`src/rtl/ph_pwm_seq_ctrl.sv`:
```
// ph_pwm_seq_ctrl: soft-start / soft-stop sequencer for a 3-phase PWM generator.
//
// Ramps the duty command from 0 up to a latched target in DUTY_STEP increments,
// one increment every STEP_DIV clocks. It holds the target while running, then
// ramps back down to 0 on a stop request. An external fault forces an immediate
// shutdown into a lockout state. The lockout is left only through an explicit
// clear request (with the fault gone) or through reset. Every output is a flop.
//
// Parameters:
//   STEP_DIV    clocks per duty step (1..65535)
//   DUTY_STEP   duty increment/decrement per step (1..255)
//
// Ports:
//   CLK          system clock, rising edge
//   RESET        synchronous active-high reset
//   START        one-cycle soft-start request (accepted in IDLE only)
//   STOP         one-cycle soft-stop request
//   FAULT        level fault input, highest priority
//   FAULT_CLR    one-cycle request to leave lockout
//   DUTY_TARGET  run duty, sampled only when START is accepted
//   PWM_EN       enable for the PWM generator
//   DUTY         current duty command
//   AT_SPEED     high while running at the target duty
//   BUSY         high while ramping up, running or ramping down
//   FAULTED      high while in lockout
module ph_pwm_seq_ctrl #(
  parameter int unsigned STEP_DIV  = 25000,
  parameter int unsigned DUTY_STEP = 1
) (
  input  logic       CLK,
  input  logic       RESET,
  input  logic       START,
  input  logic       STOP,
  input  logic       FAULT,
  input  logic       FAULT_CLR,
  input  logic [7:0] DUTY_TARGET,
  output logic       PWM_EN,
  output logic [7:0] DUTY,
  output logic       AT_SPEED,
  output logic       BUSY,
  output logic       FAULTED
);

  localparam logic [15:0] PRESC_MAX = 16'(STEP_DIV - 1);
  localparam logic [8:0]  STEP9     = 9'(DUTY_STEP);

  typedef enum logic [2:0] {
    StIdle,
    StRampUp,
    StRun,
    StRampDown,
    StLockout
  } state_e;

  state_e      state_q, state_d;
  logic [7:0]  duty_q, duty_d;
  logic [7:0]  tgt_q, tgt_d;
  logic [15:0] presc_q, presc_d;
  logic        pwm_en_q, pwm_en_d;
  logic        at_speed_q, busy_q, faulted_q;

  logic        step;
  logic [8:0]  up_sum;
  logic [7:0]  up_val;
  logic [7:0]  down_val;

  // Prescaler terminal count marks the one cycle in which a duty step is taken.
  assign step = (presc_q == PRESC_MAX);

  // Ramp-up sum is computed 9 bits wide so a step past 255 saturates at the
  // target instead of wrapping.
  assign up_sum = {1'b0, duty_q} + STEP9;
  always_comb begin
    up_val = up_sum[7:0];
    if (up_sum >= {1'b0, tgt_q}) begin
      up_val = tgt_q;
    end
  end

  // Ramp-down clamps at zero.
  always_comb begin
    down_val = duty_q - STEP9[7:0];
    if ({1'b0, duty_q} <= STEP9) begin
      down_val = 8'd0;
    end
  end

  always_comb begin
    state_d  = state_q;
    duty_d   = duty_q;
    tgt_d    = tgt_q;
    presc_d  = presc_q;
    pwm_en_d = pwm_en_q;

    if (FAULT) begin
      state_d  = StLockout;
      duty_d   = 8'd0;
      pwm_en_d = 1'b0;
      presc_d  = 16'd0;
    end else begin
      unique case (state_q)
        StIdle: begin
          duty_d   = 8'd0;
          presc_d  = 16'd0;
          // A ramp-down enters IDLE with PWM_EN still high; it drops here,
          // one cycle after DUTY reached 0.
          pwm_en_d = 1'b0;
          if (START && !STOP) begin
            tgt_d    = DUTY_TARGET;
            state_d  = StRampUp;
            pwm_en_d = 1'b1;
          end
        end

        StRampUp: begin
          pwm_en_d = 1'b1;
          if (STOP) begin
            presc_d = 16'd0;
            if (duty_q == 8'd0) begin
              // Nothing to ramp down from: shut off at once.
              state_d  = StIdle;
              pwm_en_d = 1'b0;
            end else begin
              state_d = StRampDown;
            end
          end else if (tgt_q == 8'd0) begin
            state_d = StRun;
            presc_d = 16'd0;
          end else if (step) begin
            presc_d = 16'd0;
            duty_d  = up_val;
            if (up_val == tgt_q) begin
              state_d = StRun;
            end
          end else begin
            presc_d = presc_q + 16'd1;
          end
        end

        StRun: begin
          pwm_en_d = 1'b1;
          duty_d   = tgt_q;
          presc_d  = 16'd0;
          if (STOP) begin
            state_d = StRampDown;
          end
        end

        StRampDown: begin
          pwm_en_d = 1'b1;
          if (step) begin
            presc_d = 16'd0;
            duty_d  = down_val;
            if (down_val == 8'd0) begin
              state_d = StIdle;
            end
          end else begin
            presc_d = presc_q + 16'd1;
          end
        end

        StLockout: begin
          duty_d   = 8'd0;
          pwm_en_d = 1'b0;
          presc_d  = 16'd0;
          // FAULT is known low on this path.
          if (FAULT_CLR) begin
            state_d = StIdle;
          end
        end

        default: begin
          state_d  = StIdle;
          duty_d   = 8'd0;
          pwm_en_d = 1'b0;
          presc_d  = 16'd0;
        end
      endcase
    end
  end

  always_ff @(posedge CLK) begin
    if (RESET) begin
      state_q    <= StIdle;
      duty_q     <= 8'd0;
      tgt_q      <= 8'd0;
      presc_q    <= 16'd0;
      pwm_en_q   <= 1'b0;
      at_speed_q <= 1'b0;
      busy_q     <= 1'b0;
      faulted_q  <= 1'b0;
    end else begin
      state_q    <= state_d;
      duty_q     <= duty_d;
      tgt_q      <= tgt_d;
      presc_q    <= presc_d;
      pwm_en_q   <= pwm_en_d;
      // Status flags are decoded from the next state so they change on the
      // same edge as the state itself.
      at_speed_q <= (state_d == StRun);
      busy_q     <= (state_d == StRampUp) || (state_d == StRun) || (state_d == StRampDown);
      faulted_q  <= (state_d == StLockout);
    end
  end

  assign PWM_EN   = pwm_en_q;
  assign DUTY     = duty_q;
  assign AT_SPEED = at_speed_q;
  assign BUSY     = busy_q;
  assign FAULTED  = faulted_q;

endmodule

```
`config.mk`:
```
export PLATFORM = ihp-sg13g2
export DESIGN_NAME = ph_pwm_seq_ctrl
export DESIGN_NICKNAME = d
export VERILOG_FILES = /design/src/rtl/ph_pwm_seq_ctrl.sv
export SDC_FILE = /design/constraint.sdc
export NUM_CORES = 1
export LEC_CHECK = 0
export ABC_AREA = 1
export ABC_CLOCK_PERIOD_IN_PS = 1700
export BUFFER_PORTS_ARGS = -buffer_cell sg13g2_buf_2
export CORE_UTILIZATION = 39
export DETAILED_ROUTE_END_ITERATION = 16
export GPL_ROUTABILITY_DRIVEN = 1
export GPL_TIMING_DRIVEN = 0
export PLACE_DENSITY = 0.63
export SYNTH_ARGS = -nofsm -noshare
export SYNTH_HDL_FRONTEND = slang
export SYNTH_SLANG_ARGS = --single-unit
export TNS_END_PERCENT = 100
```
`constraint.sdc`:
```
create_clock -name CLK -period 1.7 [get_ports CLK]
set_input_delay 0.34 -clock CLK [delete_from_list [all_inputs] [get_ports CLK]]
set_output_delay 0.34 -clock CLK [all_outputs]
set_load 0.01 [all_outputs]
```
Word level (Yosys, flattened, before mapping)
Cells that the tools add are included.
- bits of input ports: 14
- flip-flop bits (word level): 39
- output and inout bits: 12
- logic and storage cells: 67
- $lt $le $gt $ge: 2
- multiplexer cells: 27
- equality and inequality tests: 14
- reduce and logical (&&, ||, !) cells: 12
- bitwise operators: 1
- add/sub/neg operators: 3
- operators by type and width (cell ; number):
    $mux W16 ; 3
    $mux W8 ; 6
    $pmux W16 S2 ; 1
    $mux W3 ; 10
    $logic_not A8 Y1 ; 3
    $pmux W8 S3 ; 1
    $add A16 B1 Y16 const B ; 1
    $eq A16 B15 Y1 const B ; 1
    $pmux W3 S5 ; 1
    $eq A3 B2 Y1 const B ; 4
    $add A8 B1 Y9 const B ; 1
    $ge A9 B8 Y1 ; 1
    $eq A8 B8 Y1 ; 1
    $le A8 B1 Y1 const B ; 1
    $ne A2 B2 Y1 const B ; 4
    $sub A8 B1 Y8 const B ; 1
    $eq A3 B1 Y1 const B ; 2
    $eq A3 B3 Y1 const B ; 2
    $reduce_and A4 Y1 ; 1
    $reduce_or A2 Y1 ; 2
    $logic_not A3 Y1 ; 1
    $mux W1 ; 3
    $pmux W1 S3 ; 1
    $reduce_and A3 Y1 ; 1
    other kinds (5) ; 6

Longest topological paths before layout
Gate-level depths: netlist (run 1).
- depth after elaboration: 13
- mapped depth: 19
- depth with buffers taken out: 19

Least setup slack after synthesis (run 1)
OpenSTA, ideal clock, no wires.
- kind: reg2reg
- start point: register duty_q[0], in the netlist DUTY[0]
- end point: register duty_q[4], in the netlist DUTY[4]
- period minus slack after synthesis: 1467 ps
- data required time: 1561 ps
- arrival: 1327 ps
- stages on the path, launching flop included: 16
- path buffers: 1
- slack: 233 ps
- setup time: 139 ps
- cells stage by stage: dfrbpq_1 -> nand2_2 -> nor2b_2 -> nand4_1 -> nand2_1 -> nor2_1 -> nor2_1 -> nand2_1 -> nand2_1 -> nand2_2 -> nand2_2 -> nand2_2 -> buf_4 -> a21oi_1 -> nand2_1 -> a221oi_1
- cells in the longest elaborated chain, start to end: 7
- elaborated cells on any way between the ends: 11
- classes of those cells: add/sub: 2; order compare: 2; mux: 7
- RTL lines (item ; line ; RTL):
    start: declaration ; 56 ; logic [7:0] duty_q, duty_d;
    start signal: assignment ; 194 ; duty_q <= duty_d;
    $add A8 B1 Y9 ; 72 ; assign up_sum = {1'b0, duty_q} + STEP9;
    $ge A9 B8 Y1 ; 75 ; if (up_sum >= {1'b0, tgt_q}) begin
    $mux W8 ; 75 ;
    $mux W8 ; 129 ; end else if (step) begin
    $mux W8 ; 126 ; end else if (tgt_q == 8'd0) begin
    $mux W8 ; 117 ; if (STOP) begin
    $pmux W8 S3 (*) ; 101 ; unique case (state_q)
Every way passes the cells marked *; elsewhere a longest branch is shown, timed or not. The select of a mux whose other input is x is not followed.
A chain may end at the register's enable or synchronous reset.

Worst setup path in the final report (run 1)
- start point: register duty_q[1], in the netlist DUTY[1]
- end point: register busy_q, in the netlist BUSY
- cells in the longest elaborated chain, start to end: 13
- elaborated cells on any way between the ends: 23
- classes of those cells: add/sub: 2; order compare: 2; eq/ne: 4; mux: 11; reduce/logical: 4
- RTL lines (item ; line ; RTL):
    $add A8 B1 Y9 ; 72 ;
    $ge A9 B8 Y1 ; 75 ;
    $mux W8 ; 75 ;
    $eq A8 B8 Y1 ; 132 ; if (up_val == tgt_q) begin
    $mux W3 ; 132 ;
    $mux W3 ; 129 ;
    $mux W3 ; 126 ;
    $mux W3 ; 117 ;
    $pmux W3 S5 (*) ; 101 ;
    $mux W3 (*) ; 95 ; if (FAULT) begin
    $eq A3 B1 Y1 / $eq A3 B2 Y1 (equally long branches) ; 201 ; busy_q <= (state_d == StRampUp) || (state_d == StRun) || (state_d == StRampDown);
    $logic_or A1 B1 Y1 ; 201 ;
    $logic_or A1 B1 Y1 (*) ; 201 ;
    end signal: assignment ; 201 ;
    end: declaration ; 60 ; logic at_speed_q, busy_q, faulted_q;
Every way passes the cells marked *; elsewhere a longest branch is shown, timed or not.

==> metrics, run 1 <==
Synth Cell Area=4140 um2; worst-path maximum fanout=4; CP Cell Sequence=nand2_2 -> nor2b_2 -> nand4_1 -> buf_2 -> xnor2_1 -> inv_1 -> nand2_2 -> nand2_2 -> nand2_2 -> nand2_2 -> buf_2 -> nand2_2 -> nand3_1 -> nand2_1 -> nand2_1 -> nand2_2 -> nand2_2 -> nand2_1; WL Metal4=145 um; Pins Over Slew Limit=0; slowest cell on the critical path=dfrbpq_2; # rows=26; clock skew=0.00749 ns; CTS clk-pin slew, worst paths=0.05 ns; most used cell, CP=nand2_2; proportion of layout cells with a drive suffix above 1=between 10% and 20%; initial antenna violation count=0; Post-Synthesis Cells=around 310; Bufs on Longest Clock Path=2; WS Path Type=reg2reg; Yosys top cell by area=dfrbpq_1; largest family of logic cells by synthesized area=simple AND/OR/NAND/NOR gates; Worst path top cell family by delay=simple AND/OR/NAND/NOR gates; worst setup margin=0.0900 ns; DR top layer=Metal4; WP buf/inv=3; Via density=5.22; Routed wire per std cell=18.3 um; worst-skew pair later-pin latency=0.23 ns; final period demand of the worst path=1.61 ns; Min Hold Slack=0.244 ns; H-tree depth=3; MaxCap Viol Count=0; final HPWL from detailed placement=~5.7 mm; Metal3 Routed Length=3.40 mm; DRT Wirelength=between 7 and 8 mm; Static Leak=approximately 320 nW; XOR/XNOR share of the synthesized area=2.46%; multiplexer area fraction after synthesis=0%; grt ovf=0; VDD IR max=~3000 uV; simple-gate portion of the synthesized area=approximately 28%; PortBufs=25; die width=about 140 um; Reg2Reg Depth=18; Crit path arrival time=about 1.7 ns; antenna fix cells=0; Metal2 Routed Length=3.81 mm; startpoint types=flop; TritonCTS Buffers=9; DP Cell Count=about 380; core area=~10000 um2; Hold EP=state_q[2]$_SDFF_PP0_; DP Worst Slack=-0.117 ns; # Taps=0; Initial Util=41.2%; worst r2r src=DUTY[1]$_SDFFE_PP0P_; power per cell area=350 nW/um2; max-fanout violation count=0; final setup fails=0; synthesis-to-layout area growth=21.5%; Die Y=138 um; non-filler cells, final=402; slew margin rel.=87.7%; #FFs+latches synth=38; Sink Count=38; Crit path required time=1.81 ns; vias in the first global route=2156; hold depth=2; Synth area leaders=dfrbpq_1 (45%), nand2_1 (7.4%), a21oi_1 (7.2%); FF-to-FF setup slack=0.09 ns; Final #Nets=416; first-pass GRT wire length=12.0 mm; outcome=completed; critical hold path startpoint=RESET; fmax=0.621 GHz; RSZ-0062 raised after global routing=true; RR Endpoint=BUSY$_SDFF_PP0_; CTS tree=built; Yosys warnings=1; GRT Total Usage=5.52%; TritonRoute pass-1 iters=4; synth unique cells=27; compound-cell area share of the yosys netlist=16.0%; Hold Vio Cnt, Final=0; Final GP Congestion=0.484; sequential-to-total area share from yosys stat=45.0%; Root Driver=buf_4; fin crit share=94.7%; slowest stage delay, CP=0.20 ns; DIE AREA=19000 um2; via count=about 2100; DRC=0; Pwr Total=1.76 mW; antenna-violating nets left=0; largest net degree at the start of global routing=9; area share of the largest cell type after synthesis=between 40 and 50%; Slew @ Worst Pin=0.307 ns; drt initial violations=135; syn_area_per_cell=13.5 um2; crit end category=flop; number of I/O pins=26; fill count=644; Hold Path Class=in2reg
==> worst max path at each step <==
stage	startpoint	to	slack [ns]	cells past startpoint
4_1_cts	DUTY[1]$_SDFFE_PP0P_	DUTY[3]$_SDFFE_PP0P_	0.003	15
3_3_place_gp	DUTY[0]$_SDFFE_PP0P_	DUTY[5]$_SDFFE_PP0P_	-0.02	15
2_1_floorplan	DUTY[0]$_SDFFE_PP0P_	DUTY[4]$_SDFFE_PP0P_	0.23	15
6_report	DUTY[1]$_SDFFE_PP0P_	BUSY$_SDFF_PP0_	0.09	18
3_5_place_dp	DUTY[0]$_SDFFE_PP0P_	DUTY[3]$_SDFFE_PP0P_	-0.12	13
5_1_grt	DUTY[1]$_SDFFE_PP0P_	DUTY[4]$_SDFFE_PP0P_	-0.02	14
==> layer usage <==
metal	track usage, %	vias up
Metal1	-	1193
Metal2	13.3	870
Metal3	9.23	35
Metal4	0	0
Metal5	0	-
==> worst register-to-register path, delay by kind of cell (launching register included) <==
| kind | cells | stage delay, ns |
|---|---|---|
| flops | 1 | 0.20 |
| simple gates | 14 | 0.87 |
| buf+inv | 3 | 0.31 |
| xor+xnor | 1 | 0.10 |
==> per-stage QoR <==
step / TNS (ns) / area [um2] / utilization (%)
after CTS: 0 / 4840 / 48.2
after floorplan: 0 / 4400 / -
final: 0 / 5030 / 50.0
after global placement: -0.0372 / 4630 / 46.1
after global routing: -0.0785 / 5030 / 50.0
after detailed placement: -0.661 / 4670 / 46.5
==> power breakdown <==
group | switching, mW | total, mW | internal, mW
registers | 0.00909 | 1.23 | 1.22
clock network | 0.201 | 0.399 | 0.197
logic | 0.0788 | 0.128 | 0.0490
==> timing repair <==
item,4_1_cts,5_1_grt
setup buffers,1,15
setup endpoints to repair,7,12
pin swaps,0,10
endpoints found under the hold margin,0,0
resized for setup,4,17
hold buffers,0,0
==> synthesized netlist by cell type <==
library cell / instances
inv_1: 50
nand2_1: 42
dfrbpq_1: 38
nor2_1: 36
a21oi_1: 33
o21ai_1: 23
nor3_1: 18
nand2_2: 14
a221oi_1: 9
nor4_1: 6
xnor2_1: 6
nor2_2: 5
nand2b_1: 4
nand3_1: 4
inv_2: 3
nand4_1: 3
nor2b_1: 2
nor2b_2: 2
a21o_1: 1
a22oi_1: 1
and4_1: 1
buf_1: 1
buf_2: 1
buf_4: 1
nand3b_1: 1
tiehi: 1
xor2_1: 1
==> state kept, by name (all words and copies together) (netlist names) <==
register	flops
AT_SPEED	1
DUTY	8
BUSY	1
state_q	3
tgt_q	8
presc_q	16
PWM_EN	1
==> cell type report <==
type | count | area [um2] | area share (%)
Inverter | 53 | 294 | 5.85
Multi-Input combinational cell | 212 | 2000 | 39.7
Timing Repair Buffer | 47 | 415 | 8.27
Clock buffer | 9 | 131 | 2.60
Sequential cell | 38 | 1870 | 37.1
Clock inverter | 2 | 10.9 | 0.217
Tie cell | 38 | 276 | 5.49
Buffer | 3 | 36.3 | 0.722
==> cells by family after synthesis <==
kind of cell	after synthesis
AOI/OAI and AO/OA	67
buffers and inverters	56
and+or+nand+nor	138
other	1
DFF	38
xor gates and xnor gates	7
==> placed cells by master (no fill, tap or decap) <==
cell,netlist,routed
nor2_2,5,6
dfrbpq_1,38,35
nand2b_1,4,4
nor2b_2,2,3
o21ai_1,23,23
nand3_1,4,4
buf_2,1,28
a22oi_1,1,1
buf_8,0,1
tiehi,1,38
nor3_1,18,18
buf_4,1,12
xor2_1,1,1
buf_1,1,18
nor4_1,6,5
and4_1,1,1
nand4_1,3,3
dfrbpq_2,0,3
a21o_1,1,1
nand2_1,42,38
nand2_2,14,18
inv_1,50,52
nand3b_1,1,1
inv_2,3,3
a21oi_2,0,4
nor2b_1,2,1
a21oi_1,33,29
xnor2_1,6,6
nor4_2,0,1
a221oi_1,9,9
nor2_1,36,35
Note: power is estimated with default switching activity, not from simulation.
==> inputs of run 2 (changes only) <==
--- a/config.mk
+++ b/config.mk
@@ -8,11 +8,11 @@
 export ABC_AREA = 1
 export ABC_CLOCK_PERIOD_IN_PS = 1700
 export BUFFER_PORTS_ARGS = -buffer_cell sg13g2_buf_2
-export CORE_UTILIZATION = 39
+export CORE_UTILIZATION = 59
 export DETAILED_ROUTE_END_ITERATION = 16
 export GPL_ROUTABILITY_DRIVEN = 1
 export GPL_TIMING_DRIVEN = 0
-export PLACE_DENSITY = 0.63
+export PLACE_DENSITY = 0.88
 export SYNTH_ARGS = -nofsm -noshare
 export SYNTH_HDL_FRONTEND = slang
 export SYNTH_SLANG_ARGS = --single-unit
==> run 2 against run 1 <==
Worst hold slack better by 0.0047 ns. Wire length is 1.2% higher. Critical path depth is 2 lower. Setup slack worse by 0.061 ns. Global-route usage is 1.8 points higher. Maximum frequency is 3.7% lower. Total power is 0.92% lower. Clock skew is 0.0017 ns lower. Die area is 26% lower. Via count is 5.5% higher. Sequential power hardly changed.
==> metrics, run 2 (synthesis results as in run 1) <==
largest net degree at the start of global routing=9; crit end category=flop; synthesis-to-layout area growth=20.4%; Root Driver=buf_4; max-fanout violation count=0; CTS tree=built; fmax=0.598 GHz; initial antenna violation count=0; Setup TNS=0 ns; Finished Core Util=75.6%; fin crit share=98.3%; Crit path arrival time=between 1.5 and 2 ns; register area=1870 um2; Final GP Congestion=0.504; DRC=0; multi-input logic area=1970 um2; startpoint types=flop; final HPWL from detailed placement=5.66 mm; slowest cell on the critical path=dfrbpq_2; first-pass GRT wire length=~12 mm; Sink Count=38; most used cell, CP=nand2_2; via count=2213; vias in the first global route=2077; antenna-violating nets left=0; CP Cell Sequence=nand2_2 -> nor2b_2 -> nand4_1 -> buf_2 -> buf_2 -> xnor2_1 -> inv_1 -> nand2_1 -> nand2_2 -> nand2_2 -> nand2_2 -> buf_4 -> buf_2 -> a21oi_1 -> o21ai_1 -> a21oi_1; outcome=completed; Via density=5.49; Bufs on Longest Clock Path=2; antenna fix cells=0; slowest stage delay, CP=0.21 ns; GRT Total Usage=7.33%; proportion of layout cells with a drive suffix above 1=18.1%; slew margin rel.=between 80% and 90%; Initial Util=62.7%; # Taps=0; Die Y=119 um; worst-skew pair later-pin latency=0.22 ns; fill count=between 300 and 400; VDD IR max=4220 uV; # rows=21; MaxCap Viol Count=0; CTS clk-pin slew, worst paths=approximately 0.040 ns; final setup fails=0; Final #Nets=417; final period demand of the worst path=1.67 ns; number of I/O pins=26; Static Leak=125 nW; Pins Over Slew Limit=0; TritonCTS Buffers=9; Routed wire per std cell=18.5 um; commonest non-fill, non-tap cell in the layout=inv_1; most frequent cells in the layout=inv_1 (52), nand2_1 (40), tiehi (38), nor2_1 (36), dfrbpq_1 (34); DRT Wirelength=7.45 mm; grt ovf=0; clock skew=~0.006 ns; Min Hold Slack=0.249 ns; WS Path Type=reg2reg; power per cell area=350 nW/um2; H-tree depth=3; die width=119 um; TritonRoute pass-1 iters=4; drt initial violations=109; PortBufs=25; worst-path maximum fanout=8; Slew @ Worst Pin=0.366 ns; DIE AREA=14100 um2; Largest Register=presc_q; max reg flops=16; Hold Path Class=in2reg; core area=6590 um2; Hold Vio Cnt, Final=0; FF-to-FF setup slack=0.03 ns; Crit path required time=1.79 ns
[run 2: cell count changes in the layout (fill, tap and decap cells not counted), sizes merged]
cell / previous run / this run
buf: 59 / 60
[run 2: worst paths after layout]
path	from	end	cells past startpoint
max	DUTY[1]$_SDFFE_PP0P_	DUTY[2]$_SDFFE_PP0P_	16
max reg2reg	DUTY[1]$_SDFFE_PP0P_	DUTY[2]$_SDFFE_PP0P_	16
min	RESET	state_q[2]$_SDFF_PP0_	2
min reg2reg	presc_q[0]$_SDFF_PP0_	presc_q[0]$_SDFF_PP0_	1
[run 2: power by group]
group | internal (mW) | switching, mW | total [mW]
logic | 0.0438 | 0.0774 | 0.121
clock network | 0.197 | 0.192 | 0.389
registers | 1.23 | 0.00903 | 1.23
[run 2: layout make-up]
type	count	share of cell area [%]
buffer	3	0.619
timing repair buffer	48	8.05
sequential	38	37.5
inverter	53	5.90
clock inverter	2	0.219
clock buffer	9	2.62
tie	38	5.54
multi-input combinational	212	39.5
[run 2: critical path, delay by kind of cell, from the launching register on]
| family | cells | cell delay [ns] |
|---|---|---|
| simple gates | 7 | 0.49 |
| xor+xnor | 1 | 0.11 |
| compound gates | 3 | 0.26 |
| buf+inv | 5 | 0.48 |
| flops | 1 | 0.21 |
[run 2: timing repair]
item / in CTS / in global routing
setup buffers: 1 / 16
setup endpoints to repair: 6 / 13
hold buffers: 0 / 0
resized for setup: 4 / 7
pin swaps: 0 / 3
[run 2: layer usage]
metal / wire, um / vias up / global-route usage, %
Metal2: 3630 / 925 / 17.8
Metal5: 45 / - / 0
Metal4: 440 / 7 / 0.169
Metal1: - / 1197 / -
Metal3: 3330 / 84 / 12.1
[run 2: through the flow]
| step | cell area (um2) | worst slack [ns] | std cells | total power, mW |
|---|---|---|---|---|
| 2_1_floorplan | 4400 | 0.233 | 344 | 1.33 |
| 6_report | 4980 | 0.0287 | 403 | 1.74 |
| 5_1_grt | 4980 | -0.0801 | 403 | 1.80 |
| 3_5_place_dp | 4670 | -0.116 | 375 | 1.36 |
| 3_3_place_gp | 4630 | 0.0124 | 369 | 1.36 |
| 4_1_cts | 4840 | 0.0205 | 387 | 1.75 |
==> inputs of run 3 (changes only) <==
--- a/config.mk
+++ b/config.mk
@@ -5,10 +5,10 @@
 export SDC_FILE = /design/constraint.sdc
 export NUM_CORES = 1
 export LEC_CHECK = 0
-export ABC_AREA = 1
+export ABC_AREA = 0
 export ABC_CLOCK_PERIOD_IN_PS = 1700
 export BUFFER_PORTS_ARGS = -buffer_cell sg13g2_buf_2
-export CORE_UTILIZATION = 59
+export CORE_UTILIZATION = 60
 export DETAILED_ROUTE_END_ITERATION = 16
 export GPL_ROUTABILITY_DRIVEN = 1
 export GPL_TIMING_DRIVEN = 0
==> run 3 against run 2 <==
Global-route usage up 2.0 points. Combinational power up 25%. Cell count up 22%. The run now ends with negative setup slack unresolved. Maximum frequency down 11%. Sequential share of layout area down 8.7 points. Non-clock buffer count up 54.
==> metrics, run 3 <==
clock skew=0.0109 ns; Int Pwr=1.48 mW; Yosys warnings=1; drt initial violations=406; Die Y=~130 um; Post-synth top cells=nor2_1 (48), dfrbpq_1 (38), o21ai_1 (32); Root Driver=buf_4; outcome=finished with violations; area share of the largest cell type after synthesis=37.1%; Final #Nets=505; Static Leak=133 nW; net switching power=approximately 0.3 mW; Routed wire per std cell=24.4 um; TritonRoute pass-1 iters=5; Comb pwr share=8.4%; crit end category=flop; syn_area_per_cell=about 14 um2; Post-Synthesis Cells=roughly 360; sequential-to-total area share from yosys stat=37.1%; first-pass GRT wire length=16.8 mm; WS Path Type=reg2reg; max-fanout violation count=0; Reg2Reg Depth=13; RR Endpoint=DUTY[2]$_SDFFE_PP0P_; Synth area leaders=dfrbpq_1 (37%), nor2_1 (6.9%), o21ai_1 (5.8%); final period demand of the worst path=1.88 ns; max reg flops=16; GRT Total Usage=a little under a tenth; initial antenna violation count=0; Setup TNS=-0.684 ns; H-tree depth=3; clock network fraction of design power=22.8%; DRC=0; synthesis-to-layout area growth=29.0%; Crit path arrival time=1.95 ns; post-route cell area=6480 um2; #FFs+latches synth=38; PortBufs=25; Hold EP=presc_q[0]$_SDFF_PP0_; CTS tree=built; DP Cell Count=roughly 430; proportion of layout cells with a drive suffix above 1=between 20 and 25%; worst setup margin=-0.181 ns; largest net degree at the start of global routing=9; Hold Vio Cnt, Final=0; Metal3 Routed Length=4.39 mm; core area=7890 um2; startpoint types=flop; die width=126 um; most frequent cells in the layout=nor2_1 (46), buf_1 (44), buf_2 (42), tiehi (38), dfrbpq_1 (34); Min Hold Slack=0.320 ns; antenna-violating nets left=0; Final GP Congestion=0.494; vias in the first global route=2744; Yosys top cell by area=dfrbpq_1; # rows=23; # Taps=0; Slew @ Worst Pin=0.423 ns; FF-to-FF setup slack=-0.18 ns; Crit path required time=1.77 ns; MaxCap Viol Count=0; hold depth=1; DP Worst Slack=-0.412 ns; RSZ-0062 raised after global routing=true; worst-path maximum fanout=8; CTS Hold Buffers Added=0; Synth Cell Area=between 5000 and 6000 um2; WL Metal4=~1.7 mm; Initial Util=63.6%; Pins Over Slew Limit=0; final HPWL from detailed placement=between 7 and 8 mm; Bufs on Longest Clock Path=2; TritonCTS Buffers=9; slew margin rel.=83.1%; Metal2 Routed Length=5.86 mm; final setup fails=10; VDD IR max=~4000 uV; Post-DP Area=5640 um2; fin crit share=111%; via count=~3100; commonest non-fill, non-tap cell in the layout=nor2_1; CTS clk-pin slew, worst paths=about 0.040 ns; power per cell area=276 nW/um2; grt ovf=0; synth unique cells=36; Hold Path Class=reg2reg; DIE AREA=~16000 um2; number of I/O pins=26; switching portion of total power=16.8%; worst-skew pair later-pin latency=0.23 ns; Largest Register=presc_q; Top FF cell, synth=dfrbpq_1; Sink Count=38; DRT Wirelength=12.0 mm; worst r2r src=DUTY[2]$_SDFFE_PP0P_; critical hold path startpoint=presc_q[0]$_SDFF_PP0_; most common cell in the synthesized netlist=nor2_1; antenna fix cells=0; Via density=6.41; non-filler cells, final=491; Sequential Power Share=68.8%; failing checks=negative setup slack; fmax=roughly 0.53 GHz
==> run 3: area by class of cell <==
type	instances	area, um2
sequential	38	1870
multi-input combinational	282	2970
buffer	16	169
inverter	17	103
clock inverter	2	10.9
tie	38	276
timing repair buffer	89	947
clock buffer	9	131
fill	316	1410
==> run 3: through the flow <==
stage          power, mW  utilization, %
2_1_floorplan       1.32               -
3_3_place_gp        1.35            69.9
3_5_place_dp        1.36            71.5
4_1_cts             1.77            76.7
5_1_grt             1.85            82.1
6_report            1.78            82.1
==> run 3: cell families after synthesis <==
kind of cell / count (synthesis) / synth area share (%)
xor+xnor: 24 / 6.94
flops: 38 / 37.1
mux: 11 / 3.98
simple gates: 177 / 31.4
buf+inv: 34 / 6.15
compound gates: 70 / 14.3
other cells: 1 / 0.145
==> run 3: timing repair <==
item / in CTS / in global routing
cloned: 0 / 0
resized for setup: 32 / 36
setup buffers: 27 / 24
pin swaps: 18 / 40
endpoints found under the setup margin: 11 / 12
==> run 3: how the worst max path moves through the flow <==
stage | endpoint | cells after the start | from | slack [ns]
3_5_place_dp | BUSY$_SDFF_PP0_ | 12 | DUTY[1]$_SDFFE_PP0P_ | -0.41
5_1_grt | DUTY[2]$_SDFFE_PP0P_ | 13 | DUTY[1]$_SDFFE_PP0P_ | -0.27
6_report | DUTY[2]$_SDFFE_PP0P_ | 13 | DUTY[2]$_SDFFE_PP0P_ | -0.18
3_3_place_gp | BUSY$_SDFF_PP0_ | 10 | DUTY[1]$_SDFFE_PP0P_ | -0.08
4_1_cts | DUTY[3]$_SDFFE_PP0P_ | 11 | DUTY[1]$_SDFFE_PP0P_ | 0.005
2_1_floorplan | BUSY$_SDFF_PP0_ | 10 | DUTY[1]$_SDFFE_PP0P_ | 0.17
==> run 3: critical path, stage by stage (launching register included) <==
cell	delay, ns
dfrbpq_2	0.20
buf_8	0.08
nand3_1	0.15
nor3_2	0.17
buf_2	0.12
buf_8	0.07
nor4_2	0.03
a221oi_1	0.10
buf_4	0.14
buf_8	0.08
nand3_1	0.16
o21ai_1	0.18
nor3_2	0.07
a221oi_1	0.17
==> run 3: routing by layer <==
metal / global-route usage, % / vias to the layer above / share of wire [%]
Metal1: - / 1494 / -
Metal2: 25.7 / 1379 / 49
Metal3: 12.7 / 260 / 37
Metal4: 0.596 / 15 / 14
Metal5: 0 / - / 0.80
==> run 3: power by group through the flow <==
stage	Clock, mW	Combinational, mW	Sequential (mW)
4_1_cts	0.417	0.129	1.23
2_1_floorplan	0	0.0827	1.24
3_5_place_dp	0	0.119	1.24
3_3_place_gp	0	0.113	1.24
6_report	0.406	0.151	1.23
5_1_grt	0.457	0.165	1.23
